Note: the PDK is modified. The flow below ran on IHP SG13G2 with a modified .lib file, in which the cells' delays, pin capacitances and power were randomly rescaled. The results are therefore not those of the original IHP SG13G2. The other PDK files (.lef, .gds, wire RC) are unchanged.

[config.mk]
export PLATFORM = ihp-sg13g2
export DESIGN_NAME = water_level_reader
export DESIGN_NICKNAME = d
export VERILOG_FILES = /design/src/rtl/water_level_reader.sv
export SDC_FILE = /design/constraint.sdc
export NUM_CORES = 1
export LEC_CHECK = 0
export BUFFER_PORTS_ARGS = -buffer_cell sg13g2_buf_2
export CAP_MARGIN = 5
export CELL_PAD_IN_SITES_DETAIL_PLACEMENT = 1
export CELL_PAD_IN_SITES_GLOBAL_PLACEMENT = 1
export CORE_AREA = 30 30 138 141
export CTS_CLUSTER_SIZE = 4
export DETAILED_ROUTE_END_ITERATION = 8
export DIE_AREA = 0 0 168 171
export LIB_FILES = /design/modified/sg13g2_stdcell_typ_1p20V_25C.lib
export PLACE_DENSITY = 0.89
export SLEW_MARGIN = 20
export SYNTH_ARGS = -nofsm -noshare
export SYNTH_HDL_FRONTEND = slang
export SYNTH_SLANG_ARGS = --single-unit
[constraint.sdc]
create_clock -name clk -period 4 [get_ports clk]
set_input_delay 0.8 -clock clk [delete_from_list [all_inputs] [get_ports clk]]
set_output_delay 0.8 -clock clk [all_outputs]
set_load 0.005 [all_outputs]
[src/rtl/water_level_reader.sv]
`default_nettype none
// ============================================================================
// Module      : water_level_reader
// Description : Input-side reader for the irrigation controller's water-tank
//               probes. Synchronises and debounces the raw high/medium/low
//               probes, validates the probe combination, encodes the tank
//               level and flags impossible combinations as a fault.
// Ports       : clk        - system clock, all state on rising edge
//               rst_n      - asynchronous active-low reset
//               i_h_raw    - raw high probe (1 = water present), async/bouncy
//               i_m_raw    - raw medium probe
//               i_l_raw    - raw low probe
//               o_h/o_m/o_l- debounced probe values (registered)
//               o_level    - 0 empty, 1 low, 2 medium, 3 high; frozen in fault
//               o_fault    - probe combination invalid
//               o_changed  - one-clock pulse after level or fault changes
// Revision    : 1.0 - initial release
// ============================================================================
module water_level_reader #(
  parameter int DEBOUNCE_CYCLES = 4,
  parameter int FAULT_CYCLES    = 3,
  parameter int CNT_W           = 16
) (
  input  logic       clk,
  input  logic       rst_n,
  input  logic       i_h_raw,
  input  logic       i_m_raw,
  input  logic       i_l_raw,
  output logic       o_h,
  output logic       o_m,
  output logic       o_l,
  output logic [1:0] o_level,
  output logic       o_fault,
  output logic       o_changed
);

  localparam int              FC_W        = $clog2(FAULT_CYCLES + 1);
  localparam logic [CNT_W-1:0] C_DB_LAST  = CNT_W'(DEBOUNCE_CYCLES - 1);
  localparam logic [FC_W-1:0]  C_FLT_CNT  = FC_W'(FAULT_CYCLES);

  localparam logic [2:0] S_EMPTY = 3'd0;
  localparam logic [2:0] S_LOW   = 3'd1;
  localparam logic [2:0] S_MED   = 3'd2;
  localparam logic [2:0] S_HIGH  = 3'd3;
  localparam logic [2:0] S_FAULT = 3'd4;

  // Channel order throughout: bit 2 = high, bit 1 = medium, bit 0 = low.
  logic [2:0]       w_raw;
  logic [2:0]       r_sync1;
  logic [2:0]       r_sync2;
  logic [2:0]       r_stable;
  logic [2:0]       r_hml;
  logic [CNT_W-1:0] r_cnt [3];

  assign w_raw = {i_h_raw, i_m_raw, i_l_raw};

  // --------------------------------------------------------------------------
  // Two-flop synchronisers and per-channel debounce. A channel is accepted
  // only after its synced value has differed from the stable value for
  // DEBOUNCE_CYCLES consecutive clocks; any agreeing clock restarts the count.
  // --------------------------------------------------------------------------
  always_ff @(posedge clk or negedge rst_n) begin
    if (!rst_n) begin
      r_sync1  <= '0;
      r_sync2  <= '0;
      r_stable <= '0;
      r_hml    <= '0;
      for (int i = 0; i < 3; i++) begin
        r_cnt[i] <= '0;
      end
    end else begin
      r_sync1 <= w_raw;
      r_sync2 <= r_sync1;
      r_hml   <= r_stable;
      for (int i = 0; i < 3; i++) begin
        if (r_sync2[i] != r_stable[i]) begin
          if (r_cnt[i] == C_DB_LAST) begin
            r_stable[i] <= r_sync2[i];
            r_cnt[i]    <= '0;
          end else begin
            r_cnt[i] <= r_cnt[i] + 1'b1;
          end
        end else begin
          r_cnt[i] <= '0;
        end
      end
    end
  end

  // --------------------------------------------------------------------------
  // Combination decode: only the "filled from the bottom" patterns are legal.
  // --------------------------------------------------------------------------
  logic       w_valid;
  logic [1:0] w_lvl;

  always_comb begin
    w_valid = 1'b0;
    w_lvl   = 2'd0;
    case (r_stable)
      3'b000: begin w_valid = 1'b1; w_lvl = 2'd0; end
      3'b001: begin w_valid = 1'b1; w_lvl = 2'd1; end
      3'b011: begin w_valid = 1'b1; w_lvl = 2'd2; end
      3'b111: begin w_valid = 1'b1; w_lvl = 2'd3; end
      default: begin w_valid = 1'b0; w_lvl = 2'd0; end
    endcase
  end

  // --------------------------------------------------------------------------
  // Level / fault state machine. It works on the stable bits so a valid level
  // lands on o_level in the same clock the new bits reach o_h/o_m/o_l. The
  // persistence counters run to FAULT_CYCLES before switching, i.e. a combo
  // must have been visible on the probe outputs for FAULT_CYCLES full clocks
  // before the fault flag enters or leaves.
  // --------------------------------------------------------------------------
  logic [2:0]      r_state;
  logic [1:0]      r_level;
  logic            r_fault;
  logic [FC_W-1:0] r_bad_cnt;
  logic [FC_W-1:0] r_good_cnt;

  always_ff @(posedge clk or negedge rst_n) begin
    if (!rst_n) begin
      r_state    <= S_EMPTY;
      r_level    <= 2'd0;
      r_fault    <= 1'b0;
      r_bad_cnt  <= '0;
      r_good_cnt <= '0;
    end else if (r_state != S_FAULT) begin
      r_good_cnt <= '0;
      if (w_valid) begin
        r_state   <= {1'b0, w_lvl};
        r_level   <= w_lvl;
        r_bad_cnt <= '0;
      end else if (r_bad_cnt == C_FLT_CNT) begin
        r_state   <= S_FAULT;
        r_fault   <= 1'b1;
        r_bad_cnt <= '0;
      end else begin
        r_bad_cnt <= r_bad_cnt + 1'b1;
      end
    end else begin
      r_bad_cnt <= '0;
      if (w_valid) begin
        if (r_good_cnt == C_FLT_CNT) begin
          r_state    <= {1'b0, w_lvl};
          r_level    <= w_lvl;
          r_fault    <= 1'b0;
          r_good_cnt <= '0;
        end else begin
          r_good_cnt <= r_good_cnt + 1'b1;
        end
      end else begin
        r_good_cnt <= '0;
      end
    end
  end

  // --------------------------------------------------------------------------
  // Change pulse: compare against one-clock-delayed copies, so the pulse
  // follows the update by one clock and a simultaneous level+fault update
  // still gives a single pulse.
  // --------------------------------------------------------------------------
  logic [1:0] r_level_q;
  logic       r_fault_q;
  logic       r_changed;

  always_ff @(posedge clk or negedge rst_n) begin
    if (!rst_n) begin
      r_level_q <= 2'd0;
      r_fault_q <= 1'b0;
      r_changed <= 1'b0;
    end else begin
      r_level_q <= r_level;
      r_fault_q <= r_fault;
      r_changed <= (r_level != r_level_q) || (r_fault != r_fault_q);
    end
  end

  assign o_h       = r_hml[2];
  assign o_m       = r_hml[1];
  assign o_l       = r_hml[0];
  assign o_level   = r_level;
  assign o_fault   = r_fault;
  assign o_changed = r_changed;

  // S_LOW/S_MED/S_HIGH are reached through {1'b0, w_lvl}; keep them named.
  logic w_unused;
  assign w_unused = ^{S_LOW, S_MED, S_HIGH};

endmodule
`default_nettype wire

[ihp-sg13g2_excerpts/config.mk]
# From ihp-sg13g2/config.mk (excerpt)
# The design's config.mk overrides what is set with ?=.
export DONT_USE_CELLS += \
sg13g2_lgcp_1 \
sg13g2_sighold \
sg13g2_slgcp_1 \
sg13g2_dfrbp_2
export CORE_MARGIN ?= 17.5
export PLACE_DENSITY ?= 0.65
export MIN_ROUTING_LAYER    ?= Metal2
export MAX_ROUTING_LAYER    ?= Metal5
[ihp-sg13g2_excerpts/tech.lef]
# From ihp-sg13g2/lef/sg13g2_tech.lef (excerpt)
LAYER Metal2
  TYPE ROUTING ;
  DIRECTION VERTICAL ;
  PITCH 0.48 ;
  WIDTH 0.20 ;
END Metal2
LAYER Metal3
  TYPE ROUTING ;
  DIRECTION HORIZONTAL ;
  PITCH 0.42 ;
  WIDTH 0.20 ;
END Metal3
LAYER Metal4
  TYPE ROUTING ;
  DIRECTION VERTICAL ;
  PITCH 0.48 ;
  WIDTH 0.20 ;
END Metal4
LAYER Metal5
  TYPE ROUTING ;
  DIRECTION HORIZONTAL ;
  PITCH 0.42 ;
  WIDTH 0.20 ;
END Metal5
# From ihp-sg13g2/lef/sg13g2_stdcell.lef (excerpt)
SITE CoreSite
  CLASS CORE ;
  SIZE 0.48 BY 3.78 ;
END CoreSite
[ihp-sg13g2_excerpts/setRC.tcl]
# From ihp-sg13g2/setRC.tcl (excerpt)
# Resistance in kohm and capacitance in pF, per um of wire. Final timing uses extracted values instead.
set_layer_rc -layer Metal2 -resistance 2.53519E-03 -capacitance 1.69121E-04
set_layer_rc -layer Metal3 -resistance 1.54329E-03 -capacitance 1.82832E-04
set_layer_rc -layer Metal4 -resistance 6.31424E-04 -capacitance 1.66454E-04
set_layer_rc -layer Metal5 -resistance 6.84051E-04 -capacitance 8.57431E-05
set_wire_rc -signal -resistance 2.07259E-03 -capacitance 1.73072E-04
set_wire_rc -clock -resistance 2.48603E-03 -capacitance 1.44812E-04
[ihp-sg13g2_excerpts/modified/cells.lib]
/* Modified .lib (not the original IHP SG13G2 values) */
/* Excerpt of the modified library that the flow read. Cells: for some kinds of gate, the type with
   the most instances after synthesis (run 1). It also covers part of the worst setup path after
   layout (run 1). Delay tables are given for some arcs of that path, cut to the rows and columns
   near its slews and loads. The other tables are samples, cut to their first index points. Other
   cells, attributes and tables are omitted. */
/* /design/modified/sg13g2_stdcell_typ_1p20V_25C.lib (modified) */
library (sg13g2_stdcell_typ_1p20V_25C) {
  delay_model : table_lookup;
  capacitive_load_unit (1,pf);
  leakage_power_unit : "1pW";
  time_unit : "1ns";
  voltage_unit : "1V";
  nom_voltage : 1.2;
  power_lut_template (POWER_7x7ds1) {
    variable_1 : input_transition_time;
    variable_2 : total_output_net_capacitance;
  }
  lu_table_template (TIMING_DELAY_7x7ds1) {
    variable_1 : input_net_transition;
    variable_2 : total_output_net_capacitance;
  }
  power_lut_template (passive_POWER_7x1ds1) {
    variable_1 : input_transition_time;
  }
  cell (sg13g2_a21oi_1) {
    area : 9.072;
    cell_leakage_power : 261.008;
    pin (Y) {
      direction : "output";
      function : "!((A1*A2)+B1)";
      timing () {
        related_pin : "A1";
        timing_sense : negative_unate;
        timing_type : combinational;
        cell_rise (TIMING_DELAY_7x7ds1) {
          index_1 ("0.0186, 0.0966, 0.174");
          index_2 ("0.001, 0.0234, 0.039");
          values ( \
            "0.0520703, 0.19836, 0.298297", \
            "0.0806391, 0.23439, 0.334797", \
            "0.0962776, 0.264682, 0.366367" \
          );
        }
      }
    }
    pin (A1) {
      direction : "input";
      capacitance : 0.002381;
      rise_capacitance : 0.00235888;
      fall_capacitance : 0.00240312;
    }
    pin (A2) {
      direction : "input";
      capacitance : 0.0024091;
      rise_capacitance : 0.0024457;
      fall_capacitance : 0.0023725;
    }
    pin (B1) {
      direction : "input";
      capacitance : 0.00227385;
      rise_capacitance : 0.00232955;
      fall_capacitance : 0.00221815;
    }
  }
  cell (sg13g2_and4_1) {
    area : 14.5152;
    cell_leakage_power : 353.948;
    pin (X) {
      direction : "output";
      function : "(A*B*C*D)";
      timing () {
        related_pin : "A";
        timing_sense : positive_unate;
        timing_type : combinational;
        cell_rise (TIMING_DELAY_7x7ds1) {
          index_1 ("0.0186, 0.0966, 0.174");
          index_2 ("0.001, 0.0234");
          values ( \
            "0.111507, 0.192717", \
            "0.140983, 0.222865", \
            "0.165056, 0.247837" \
          );
        }
      }
    }
    pin (A) {
      direction : "input";
      capacitance : 0.00177733;
      rise_capacitance : 0.0017673;
      fall_capacitance : 0.00178736;
    }
    pin (B) {
      direction : "input";
      capacitance : 0.00187184;
      rise_capacitance : 0.0018977;
      fall_capacitance : 0.00184598;
    }
    pin (C) {
      direction : "input";
      capacitance : 0.00186839;
      rise_capacitance : 0.00190123;
      fall_capacitance : 0.00183556;
    }
    pin (D) {
      direction : "input";
      capacitance : 0.00187436;
      rise_capacitance : 0.00191428;
      fall_capacitance : 0.00183444;
    }
  }
  cell (sg13g2_buf_1) {
    area : 7.2576;
    cell_leakage_power : 152.237;
    pin (X) {
      direction : "output";
      function : "A";
    }
    pin (A) {
      direction : "input";
      capacitance : 0.00181071;
      rise_capacitance : 0.00183418;
      fall_capacitance : 0.00178724;
    }
  }
  cell (sg13g2_buf_2) {
    area : 9.072;
    pin (X) {
      direction : "output";
      function : "A";
      timing () {
        related_pin : "A";
        timing_sense : positive_unate;
        timing_type : combinational;
        cell_rise (TIMING_DELAY_7x7ds1) {
          index_1 ("0.0966, 0.174");
          index_2 ("0.001, 0.0468");
          values ( \
            "0.136522, 0.240496", \
            "0.17189, 0.278026" \
          );
        }
      }
    }
    pin (A) {
      direction : "input";
      capacitance : 0.00209541;
      rise_capacitance : 0.0021304;
      fall_capacitance : 0.00206042;
    }
  }
  cell (sg13g2_dfrbpq_1) {
    area : 48.9888;
    cell_leakage_power : 587.093;
    pin (Q) {
      direction : "output";
      function : "IQ";
      timing () {
        related_pin : "CLK";
        timing_sense : non_unate;
        timing_type : rising_edge;
        cell_rise (TIMING_DELAY_7x7ds1) {
          index_1 ("0.0186, 0.0966, 0.174");
          index_2 ("0.0234, 0.039");
          values ( \
            "0.294669, 0.35228", \
            "0.345404, 0.403168", \
            "0.379383, 0.437132" \
          );
        }
      }
    }
    pin (CLK) {
      direction : "input";
      capacitance : 0.00213265;
      rise_capacitance : 0.0022864;
      fall_capacitance : 0.00195328;
      internal_power () {
        rise_power (passive_POWER_7x1ds1) {
          index_1 ("0.0186, 0.0966");
          values ( \
            "0.0180063, 0.0173766" \
          );
        }
      }
    }
    pin (D) {
      direction : "input";
      capacitance : 0.00109311;
      rise_capacitance : 0.00108534;
      fall_capacitance : 0.00110088;
    }
    pin (RESET_B) {
      direction : "input";
      capacitance : 0.00391673;
      rise_capacitance : 0.00392437;
      fall_capacitance : 0.00391035;
    }
    ff (IQ,IQN) {
      clear : "RESET_B'";
      clocked_on : "CLK";
      next_state : "D";
    }
  }
  cell (sg13g2_inv_1) {
    area : 5.4432;
    cell_leakage_power : 99.5451;
    pin (Y) {
      direction : "output";
      function : "!(A)";
      timing () {
        related_pin : "A";
        timing_sense : negative_unate;
        timing_type : combinational;
        cell_rise (TIMING_DELAY_7x7ds1) {
          index_1 ("0.0186, 0.0966, 0.174");
          index_2 ("0.001, 0.0234");
          values ( \
            "0.0187139, 0.0772562", \
            "0.0362484, 0.115915", \
            "0.045008, 0.146537" \
          );
        }
      }
    }
    pin (A) {
      direction : "input";
      capacitance : 0.00249468;
      rise_capacitance : 0.0025397;
      fall_capacitance : 0.00244967;
    }
  }
  cell (sg13g2_mux2_1) {
    area : 18.144;
    cell_leakage_power : 268.51;
    pin (X) {
      direction : "output";
      function : "(!S*A0)+(S*A1)";
      timing () {
        related_pin : "A0";
        timing_sense : positive_unate;
        timing_type : combinational;
        cell_rise (TIMING_DELAY_7x7ds1) {
          index_1 ("0.0186, 0.0966, 0.174");
          index_2 ("0.001, 0.0234, 0.039");
          values ( \
            "0.0878716, 0.166418, 0.21579", \
            "0.127371, 0.206288, 0.255768", \
            "0.154251, 0.234161, 0.283799" \
          );
        }
      }
    }
    pin (A0) {
      direction : "input";
      capacitance : 0.00228005;
      rise_capacitance : 0.00231487;
      fall_capacitance : 0.00224523;
    }
    pin (A1) {
      direction : "input";
      capacitance : 0.00236538;
      rise_capacitance : 0.00240006;
      fall_capacitance : 0.0023307;
    }
    pin (S) {
      direction : "input";
      capacitance : 0.00414125;
      rise_capacitance : 0.0041792;
      fall_capacitance : 0.0041033;
    }
  }
  cell (sg13g2_nand3_1) {
    area : 9.072;
    cell_leakage_power : 113.34;
    pin (Y) {
      direction : "output";
      function : "!(A*B*C)";
      timing () {
        related_pin : "A";
        timing_sense : negative_unate;
        timing_type : combinational;
        cell_rise (TIMING_DELAY_7x7ds1) {
          index_1 ("0.0186, 0.0966");
          index_2 ("0.001, 0.0234");
          values ( \
            "0.0348413, 0.121567", \
            "0.0670401, 0.18002" \
          );
        }
      }
    }
    pin (A) {
      direction : "input";
      capacitance : 0.00239021;
      rise_capacitance : 0.00242006;
      fall_capacitance : 0.00236035;
    }
    pin (B) {
      direction : "input";
      capacitance : 0.00249788;
      rise_capacitance : 0.00258538;
      fall_capacitance : 0.00241038;
    }
    pin (C) {
      direction : "input";
      capacitance : 0.00247271;
      rise_capacitance : 0.00257321;
      fall_capacitance : 0.00237221;
    }
  }
  cell (sg13g2_nor2_1) {
    area : 7.2576;
    cell_leakage_power : 107.801;
    pin (Y) {
      direction : "output";
      function : "!(A+B)";
      timing () {
        related_pin : "A";
        timing_sense : negative_unate;
        timing_type : combinational;
        cell_rise (TIMING_DELAY_7x7ds1) {
          index_1 ("0.0186, 0.0966");
          index_2 ("0.001, 0.0234");
          values ( \
            "0.0675361, 0.278396", \
            "0.105633, 0.328504" \
          );
        }
      }
      internal_power () {
        related_pin : "B";
        rise_power (POWER_7x7ds1) {
          index_1 ("0.0186, 0.0966");
          index_2 ("0.001, 0.0234");
          values ( \
            "0.0027482, 0.00326222", \
            "0.00264557, 0.00295059" \
          );
        }
      }
    }
    pin (A) {
      direction : "input";
      capacitance : 0.00255417;
      rise_capacitance : 0.00253023;
      fall_capacitance : 0.00257811;
    }
    pin (B) {
      direction : "input";
      capacitance : 0.00245201;
      rise_capacitance : 0.00251393;
      fall_capacitance : 0.00239009;
    }
  }
  cell (sg13g2_o21ai_1) {
    area : 9.072;
    cell_leakage_power : 290.006;
    pin (Y) {
      direction : "output";
      function : "!((A1+A2)*B1)";
      timing () {
        related_pin : "A1";
        timing_sense : negative_unate;
        timing_type : combinational;
        cell_rise (TIMING_DELAY_7x7ds1) {
          index_1 ("0.0186, 0.0966, 0.174");
          index_2 ("0.001, 0.0234");
          values ( \
            "0.0868939, 0.290715", \
            "0.123953, 0.332842", \
            "0.148049, 0.368895" \
          );
        }
      }
    }
    pin (A1) {
      direction : "input";
      capacitance : 0.00306811;
      rise_capacitance : 0.0031524;
      fall_capacitance : 0.00298382;
    }
    pin (A2) {
      direction : "input";
      capacitance : 0.00303995;
      rise_capacitance : 0.00321006;
      fall_capacitance : 0.00286983;
    }
    pin (B1) {
      direction : "input";
      capacitance : 0.00292076;
      rise_capacitance : 0.00300265;
      fall_capacitance : 0.00283887;
    }
  }
  cell (sg13g2_or3_1) {
    area : 12.7008;
    cell_leakage_power : 245.065;
    pin (X) {
      direction : "output";
      function : "(A+B+C)";
      timing () {
        related_pin : "A";
        timing_sense : positive_unate;
        timing_type : combinational;
        cell_rise (TIMING_DELAY_7x7ds1) {
          index_1 ("0.0186, 0.0966");
          index_2 ("0.001, 0.0234");
          values ( \
            "0.0955435, 0.195652", \
            "0.156054, 0.256746" \
          );
        }
      }
    }
    pin (A) {
      direction : "input";
      capacitance : 0.00267206;
      rise_capacitance : 0.00268295;
      fall_capacitance : 0.00266117;
    }
    pin (B) {
      direction : "input";
      capacitance : 0.00260346;
      rise_capacitance : 0.00264131;
      fall_capacitance : 0.00256561;
    }
    pin (C) {
      direction : "input";
      capacitance : 0.00247517;
      rise_capacitance : 0.00257437;
      fall_capacitance : 0.00237598;
    }
  }
  cell (sg13g2_xnor2_1) {
    area : 14.5152;
    cell_leakage_power : 311.627;
    pin (Y) {
      direction : "output";
      function : "!(A^B)";
      timing () {
        related_pin : "A";
        timing_sense : non_unate;
        timing_type : combinational;
        cell_rise (TIMING_DELAY_7x7ds1) {
          index_1 ("0.0186, 0.0966");
          index_2 ("0.001, 0.0234");
          values ( \
            "0.0516763, 0.177094", \
            "0.0778409, 0.207654" \
          );
        }
      }
      internal_power () {
        related_pin : "B";
        rise_power (POWER_7x7ds1) {
          index_1 ("0.0186, 0.0966, 0.174");
          index_2 ("0.001, 0.0234, 0.039");
          values ( \
            "0.00763647, 0.00760474, 0.00743148", \
            "0.00731277, 0.00746412, 0.00742734", \
            "0.00731813, 0.0074775, 0.00742471" \
          );
        }
      }
    }
    pin (A) {
      direction : "input";
      capacitance : 0.00410391;
      rise_capacitance : 0.00412814;
      fall_capacitance : 0.00407968;
    }
    pin (B) {
      direction : "input";
      capacitance : 0.00371447;
      rise_capacitance : 0.00373002;
      fall_capacitance : 0.00369892;
    }
  }
}
Results with the modified .lib:
# Yosys cells after proc, flatten, opt, wreduce, memory -nomap -nowiden
# Index checks and enable logic that the tools add are counted.
# totals
regBits,74
word_cells,77
out_inout_bits,7
# op_classes
n_mux,28
eq_ne,15
add_sub_neg,5
reduce_logical,12
# ops
cell,n
16-bit 2-to-1 mux,6
"16-bit by 1-bit adder with 16-bit output, second input constant",3
"16-bit by 2-bit == test with 1-bit output, second input constant",3
2-bit 2-to-1 mux,10
3-bit 2-to-1 mux,5
2-bit AND reduction,4
1-bit 2-to-1 mux,6
2-bit case mux with 3 select lines,1
2-bit nonzero test,3
"2-bit by 1-bit adder with 2-bit output, second input constant",2
"2-bit == test, second input constant",2
1-bit inequality test,4
4-bit AND reduction,1
4-bit OR reduction,1
"3-bit by 1-bit == test with 1-bit output, second input constant",1
"3-bit by 2-bit == test with 1-bit output, second input constant",1
"3-bit == test, second input constant",1
3-bit zero test,1
"3-bit inequality test, second input constant",1
3-bit AND reduction,1
2-bit inequality test,1
"2-bit inequality test, second input constant",1
1-bit logical OR,1

# Logic depth before layout (Yosys ltp)
# Gate-level depths: netlist (run 1).
# depth
depth_word,5
ltp_mapped,5
depth_no_buf,4

# Worst setup path before layout (run 1)
# No wires, ideal clock.
# synth_timing
kind,reg2reg
startpoint,reg r_cnt[2] (netlist bit)
endpoint,reg r_cnt[14] (netlist bit)
period_less_slack_ps,1346
setup_ps,159
stages_incl_launch_ff,5
t_arrival_ps,1187
setup_slack_ps,2654
t_required_ps,3841
n_path_buf,0
path_cell_list,dfrbpq_1 nand4_1 nor4_2 nand2_2 mux2_1
# synth_between
elab_chain_cells,3
# synth_lines
element,line_no,rtl
from (decl),53,logic [CNT_W-1:0] r_cnt [3];
"from (signal, indexed assignment)",81,r_cnt[i] <= r_cnt[i] + 1'b1;
16-bit by 1-bit adder with 16-bit output / 16-bit by 2-bit == test with 1-bit output (equally long branches),"81, 77",
16-bit 2-to-1 mux *,77,if (r_cnt[i] == C_DB_LAST) begin
16-bit 2-to-1 mux *,76,if (r_sync2[i] != r_stable[i]) begin
# Every way passes the cells marked *; elsewhere a longest branch is shown, timed or not.
# A chain may end at the register's enable or synchronous reset.

# Worst setup path after layout (run 1)
# layout_timing
startpoint,"reg r_level[0], in the netlist o_level[0]"
endpoint,out o_level[0]
# layout_lines
element,line_no,rtl
from (decl),116,logic [1:0] r_level;
from (signal assigned),132,r_level <= w_lvl;
from (signal assigned),146,r_level <= w_lvl;
to (decl),32,"output logic [1:0] o_level,"
# No word-level cell between the ends.

# The excerpt's cells in the synthesized netlist (run 1)
# synth_cells_by_type
cell,n,area_um2
dfrbpq_1,74,3625.2
nor2_1,55,399.2
xnor2_1,26,377.4
nand3_1,22,199.6
and4_1,10,145.2
buf_1,9,65.3
a21oi_1,7,63.5
o21ai_1,7,63.5
mux2_1,6,108.9
inv_1,6,32.7
or3_1,1,12.7
other types (12),91,1019.6
total,314,6112.6

# Worst setup path after layout (run 1), arc by arc
# With extracted wires. A load is pins plus wire; the timer also models wire resistance, so a delay can differ from the table's value at that load.
# layout_path_start
kind,reg2out
launch_clock_arrival_ns,0.4731
# layout_arcs
cell,pins,edges,input_wire_delay_ns,input_transition_ns,load_pF,cell_delay_ns,out_arrival_ns
dfrbpq_1,CLK to Q,rise to rise,0.0000,0.0490,0.0251,0.3208,0.7939
buf_2,A to X,rise to rise,0.0002,0.1435,0.0091,0.1766,0.9708
# layout_capture
t_arrival_ns,0.9710
t_required_ns,3.2000
setup_slack_ns,2.2290

Results with the modified .lib:
==> run_results.csv, run 1 <==
group,metric,value,unit
detailed_routing,finalWirelength,10.0,mm
setup_path,end_kind,"output port",
setup_path,crit_chain,"buf_2",
yosys,synth_flop_cell,"dfrbpq_1",
clock_network,cts_buffers,17,
detailed_routing,wl_per_cell,28.0,um
setup_path,slowest_stage,"dfrbpq_1",
yosys,synth-seq-area-share,59.3,%
cells_and_area,fill_cells,732,
yosys,synth_top_cell_by_area,"dfrbpq_1",
hold_path,holdPathEnd,"r_sync2[2]$_DFF_PN0_",
placement,place_area,6290,um^2
clock_network,ctsResizeCount,0,
floorplan,coreArea,11800,um^2
timing,drv_fanout,1,
clock_network,clk_pin_slew,50,ps
global_route,grt-ovfl-total,0,
placement,place_ws,1830,ps
global_route,antenna_found_initial,0,
run_status,status,"complete, but fails checks",
yosys,synth_nets,319,
timing,fin_ws,2230,ps
pwr,powerDensity,402,nW/um^2
floorplan,ios,12,
clock_network,clock_latency,480,ps
yosys,netlist_area,6110,um^2
setup_path,critical_path_required,3200,ps
detailed_routing,dr.pass1.iters,4,
timing,finClkSkew,5.86,ps
timing,setup_viol,0,
timing,post-route-period-util,44.3,%
detailed_routing,dr.first_iter.drc_count,167,
global_route,grt_max_degree,17,
cells_and_area,finalNetCount,359,
timing,max-slew-margin-rel,81.3,%
cells_and_area,final_util,57.1,%
setup_path,rr_endpoint,"r_cnt[46]$_DFF_PN0_",
clock_network,cts.htree.levels,4,
yosys,synth_most_common_cell,"dfrbpq_1",
yosys,synth.distinct_cells,23,
floorplan,start_util,51.9,%
setup_path,r2r_start,"r_cnt[34]$_DFF_PN0_",
hold_path,min_from,"r_sync1[2]$_DFF_PN0_",
detailed_routing,via_count,2373,
global_route,grt_pass1_vias,2503,
timing,fmaxAchievable,565,MHz
setup_path,path_max_fanout,5,
cells_and_area,syn_to_final_growth,10.1,%
yosys,syn_area_per_cell,19.5,um^2
hold_path,hp-class,"register to register",
floorplan,taps,0,
run_status,failed_checks,"fanout limit",
placement,dpl.hpwl,6.80,mm
clock_network,cts_tree,"built",
job,cap_viol_max_count,0,
timing,worst_pin_slew,470,ps
floorplan,die_w,168,um
detailed_routing,via_per_inst,6.63,
detailed_routing,antenna_left,0,
detailed_routing,wl_metal3,3.82,mm
yosys,ys_ff_latch,74,
detailed_routing,wl_metal2,5.95,mm
floorplan,dieArea,28700,um^2
cells_and_area,fin_area,6730,um^2
setup_path,critPathTopFamily,"flip-flops",
placement,globalplace.congestion,0.485,
floorplan,rows,29,
yosys,synth_commonest_cells,"dfrbpq_1 (74), nor2_1 (55), xnor2_1 (26)",
pwr,ir_worst_vdd,3.74,mV
cells_and_area,drive_gt1_share,10.9,%
setup_path,cpPeakStageDelay,320,ps
global_route,grt_usage,5.13,%
clock_network,cts.path.max_buffers,2,
timing,rsz0062_at_grt,"false",
cells_and_area,regArea,3630,um^2
clock_network,cts_sinks,74,
cells_and_area,multi_input_area,2390,um^2
global_route,grt_pass1_wl,16.6,mm
setup_path,critical_path_buf_inv_count,1,
cells_and_area,n_antenna_cell,0,
clock_network,cts_hold_buf,0,
pwr,finalPower,0.00270,W
clock_network,postCtsSetupRepairBufs,0,
detailed_routing,drc,0,
clock_network,cts_root_buffer,"buf_4",
yosys,syn-instance-count,314,
hold_path,min_path_cells,0,
setup_path,worstSetupPathType,"register to output port",
timing,drv_slew,0,
floorplan,fp.dieH,171,um
yosys,yosys_warnings,1,
setup_path,r2r_slack,2250,ps
timing,finalSetupTns,0,ps
detailed_routing,wl_metal4,263,um
placement,io_buffers,11,
yosys,synth_top_area_share,59.3,%
timing,fin_crit,1770,ps
timing,hold_viol,0,
setup_path,startpoint_type,"register",
yosys,synthTopCellsByArea,"dfrbpq_1 (59%), nor2_1 (6.5%), xnor2_1 (6.2%)",
pwr,p_leak,550,nW
setup_path,rr_worst_depth,4,
setup_path,cp.arrival,970,ps
[per-stage QoR]
stage          std cells  hold WS (ps)
3_3_place_gp         335           250
5_1_grt              358           274
3_5_place_dp         335           250
6_report             358           265
4_1_cts              358           265
2_1_floorplan        314           245
[worst max path at each step]
stage                                 from                   to  cells past startpoint  slack (ps)
floorplan               r_cnt[2]$_DFF_PN0_  r_cnt[14]$_DFF_PN0_                      4        2650
global placement                     rst_n  r_cnt[31]$_DFF_PN0_                      4        1910
detailed placement                   rst_n  r_cnt[21]$_DFF_PN0_                      4        1830
CTS                 o_level[0]$_DFFE_PN0P_           o_level[0]                      1        2190
global route        o_level[0]$_DFFE_PN0P_           o_level[0]                      1        2120
finish              o_level[0]$_DFFE_PN0P_           o_level[0]                      1        2230
[layout make-up]
| class | count | share of cell area [%] |
|---|---|---|
| Clock buffer | 23 | 6.63 |
| Inverter | 6 | 0.485 |
| Multi-Input combinational cell | 225 | 35.5 |
| Sequential cell | 74 | 53.9 |
| Timing Repair Buffer | 30 | 3.53 |
[metal layers]
| layer | share of wire (%) | vias to the layer above | track usage, % |
|---|---|---|---|
| Metal5 | 0 | - | 0 |
| Metal4 | 2.6 | 0 | 0.0792 |
| Metal1 | - | 1234 | - |
| Metal3 | 38 | 39 | 6.90 |
| Metal2 | 59 | 1100 | 14.5 |
[report_power, final]
group,switching (W),internal [W],total [W]
Clock,0.000170,0.000286,0.000456
Sequential,0.0000657,0.00190,0.00196
Combinational,0.000150,0.000133,0.000283
Total,0.000385,0.00232,0.00270
[kinds of logic (layout without fill, tap and decap cells)]
| logic type | count (synthesis) | after routing | synth area share, % |
|---|---|---|---|
| simple gates | 156 | 156 | 23.7 |
| compound gates | 16 | 16 | 2.43 |
| mux | 6 | 6 | 1.78 |
| xor+xnor | 47 | 47 | 11.2 |
| flops | 74 | 74 | 59.3 |
| buf+inv | 15 | 59 | 1.60 |
[cell usage in the layout (no fill, tap or decap), types with 4 or more instances in the layout]
cell type,n
a21oi_1,7
and3_1,4
and4_1,10
buf_1,19
buf_2,17
buf_8,16
dfrbpq_1,74
inv_1,6
mux2_1,6
nand2_1,13
nand2b_1,6
nand3_1,22
nand4_1,14
nor2_1,55
nor2b_1,4
nor3_1,9
nor4_1,10
o21ai_1,7
xnor2_1,26
xor2_1,21
[sequential cells by signal (all words and copies together), names as in the netlist, 2 cells and up]
| register | flops |
|---|---|
| r_sync2 | 3 |
| r_good_cnt | 2 |
| r_state | 3 |
| r_level_q | 2 |
| r_cnt | 48 |
| r_sync1 | 3 |
| r_hml | 3 |
| r_bad_cnt | 2 |
| o_level | 2 |
| r_stable | 3 |
Note: power is estimated with default switching activity, not from simulation.
==> run 2, diff against run 1 <==
- CORE_AREA: 30 30 138 141 -> 30 30 148 151
- DIE_AREA: 0 0 168 171 -> 0 0 178 181
- PLACE_DENSITY: 0.89 -> 0.8
- clock period: 4 -> 1.52 ns (I/O delays scaled with it)
Results with the modified .lib:
==> run 2 against run 1 <==
Compared with the run above: first-iteration DRC count is 51% lower; utilization is 7.4 points lower; sequential cell count stayed put; clock skew is 1.3 ps higher; critical path type is now register to register; cell area is 1.7% higher; final cell count is 2.5% higher; sequential power grew to 2.6 times the previous value; setup slack worse by 2200 ps; die area is 12% higher; critical path depth is 3 higher; clock power grew to 2.6 times the previous value; the flow still finishes with violations (fanout limit).
==> run_results.csv, run 2 (same netlist as run 1, synthesis figures left out) <==
group,metric,value,unit
pwr,ir_worst_vdd,7.43,mV
clock_network,cts_tree,"built",
cells_and_area,syn_to_final_growth,12.0,%
detailed_routing,antenna_left,0,
cells_and_area,final_common_cell,"dfrbpq_1",
setup_path,cp-startpoint,"r_cnt[18]$_DFF_PN0_",
timing,timing.hold.ws,140,ps
floorplan,ios,12,
setup_path,path_max_fanout,5,
setup_path,end_kind,"register",
clock_network,clock_latency,480,ps
cells_and_area,top_register,"r_cnt",
clock_network,cts_buffers,17,
detailed_routing,via_count,2306,
pwr,p_leak,779,nW
timing,max-slew-margin-rel,86.1,%
global_route,grt-ovfl-total,0,
cells_and_area,fill_cells,879,
clock_network,cts.htree.levels,4,
floorplan,coreArea,13800,um^2
clock_network,cts_root_buffer,"buf_4",
global_route,antenna_found_initial,0,
timing,fin_ws,56.9,ps
global_route,grt_pass1_wl,15.0,mm
detailed_routing,drc,0,
floorplan,rows,31,
job,cap_viol_max_count,0,
clock_network,cts_sinks,74,
cells_and_area,stdcell_count,367,
setup_path,r2r_start,"r_cnt[18]$_DFF_PN0_",
floorplan,fp.dieH,181,um
floorplan,start_util,44.4,%
cells_and_area,final_cell_mix,"dfrbpq_1 (73), nor2_1 (55), xnor2_1 (26)",
clock_network,clk_pin_slew,50,ps
cells_and_area,finalNetCount,368,
timing,worst_pin_slew,348,ps
cells_and_area,n_antenna_cell,0,
setup_path,worstSetupPathType,"register to register",
run_status,status,"complete, but fails checks",
detailed_routing,via_per_inst,6.28,
cells_and_area,regArea,3630,um^2
global_route,grt_max_degree,17,
floorplan,die_w,178,um
detailed_routing,wl_metal3,3.57,mm
hold_path,hp-class,"input port to asynchronous set/reset pin",
timing,finClkSkew,7.19,ps
detailed_routing,wl_metal2,5.30,mm
floorplan,taps,0,
setup_path,critical_path_required,1840,ps
detailed_routing,wl_per_cell,24.4,um
detailed_routing,dr.pass1.iters,4,
detailed_routing,finalWirelength,8.97,mm
global_route,grt_pass1_vias,2460,
timing,drv_fanout,1,
timing,post-route-period-util,96.3,%
global_route,grt_usage,4.05,%
placement,io_buffers,11,
cells_and_area,drive_gt1_share,13.1,%
timing,fmaxAchievable,683,MHz
run_status,failed_checks,"fanout limit",
cells_and_area,largest_reg_flops,48,
timing,hold_viol,0,
cells_and_area,multi_input_area,2400,um^2
placement,place_ws,71.8,ps
placement,dpl.hpwl,6.64,mm
timing,drv_slew,0,
timing,fin_crit,1460,ps
placement,dp.cells,339,
pwr,powerDensity,1030,nW/um^2
detailed_routing,wl_metal4,99,um
timing,setup_viol,0,
setup_path,cp.arrival,1790,ps
placement,globalplace.congestion,0.463,
detailed_routing,dr.first_iter.drc_count,81,
floorplan,dieArea,32200,um^2
setup_path,startpoint_type,"register",
clock_network,cts.path.max_buffers,2,
-- run 2: cell types whose count changed in the layout (fill, tap and decap cells not counted), sizes merged --
cell         previous run  this run
buf                    53        59
dlygate4sd3             0         3
-- run 2: final cells by class --
class,count,area share [%]
Sequential cell,74,53.0
Multi-Input combinational cell,225,35.0
Clock buffer,23,6.52
Timing Repair Buffer,39,5.01
Inverter,6,0.477
-- run 2: critical path: stages (launching register included) --
cell and delay (ps):
dfrbpq_1 300, nand4_1 290, nor4_2 350, nand3_1 190, mux2_1 180
-- run 2: report_power, final --
| group | total, W | switching, W | internal [W] |
|---|---|---|---|
| clock network | 0.00119 | 0.000433 | 0.000754 |
| registers | 0.00516 | 0.000163 | 0.00500 |
| logic | 0.000711 | 0.000355 | 0.000356 |
-- run 2: final timing paths --
| kind | to | slack [ps] | cells past startpoint |
|---|---|---|---|
| max | r_cnt[31]$_DFF_PN0_ | 60 | 4 |
| min | r_cnt[39]$_DFF_PN0_ | 140 | 1 |
| max reg2reg | r_cnt[31]$_DFF_PN0_ | 60 | 4 |
| min reg2reg | r_sync2[1]$_DFF_PN0_ | 260 | 0 |
| max in group asynchronous | r_cnt[5]$_DFF_PN0_ | 790 | 3 |
| min in group clk | r_sync2[1]$_DFF_PN0_ | 260 | 0 |
-- run 2: routing by layer --
metal | GRT usage (%) | vias to the layer above | part of all wire, %
Metal1 | - | 1252 | -
Metal2 | 10.5 | 1028 | 59
Metal3 | 6.03 | 26 | 40
Metal4 | 0.0541 | 0 | 1.1
Metal5 | 0 | - | 0
-- run 2: repair_timing --
item / 4_1_cts / 5_1_grt
setup endpoints to repair: 0 / 8
setup buffers: 0 / 2
hold buffers: 3 / 0
hold endpoints to repair: 3 / 0
gates resized for setup: 0 / 2
-- run 2: through the flow --
step / setup TNS (ps) / area (um^2) / total power [W] / utilization, %
after global routing: -16.3 / 6850 / 0.00731 / 49.7
after CTS: 0 / 6820 / 0.00711 / 49.5
after floorplan: 0 / 6110 / 0.00567 / -
final: 0 / 6850 / 0.00706 / 49.7
after global placement: 0 / 6330 / 0.00590 / 45.9
after detailed placement: 0 / 6330 / 0.00595 / 45.9
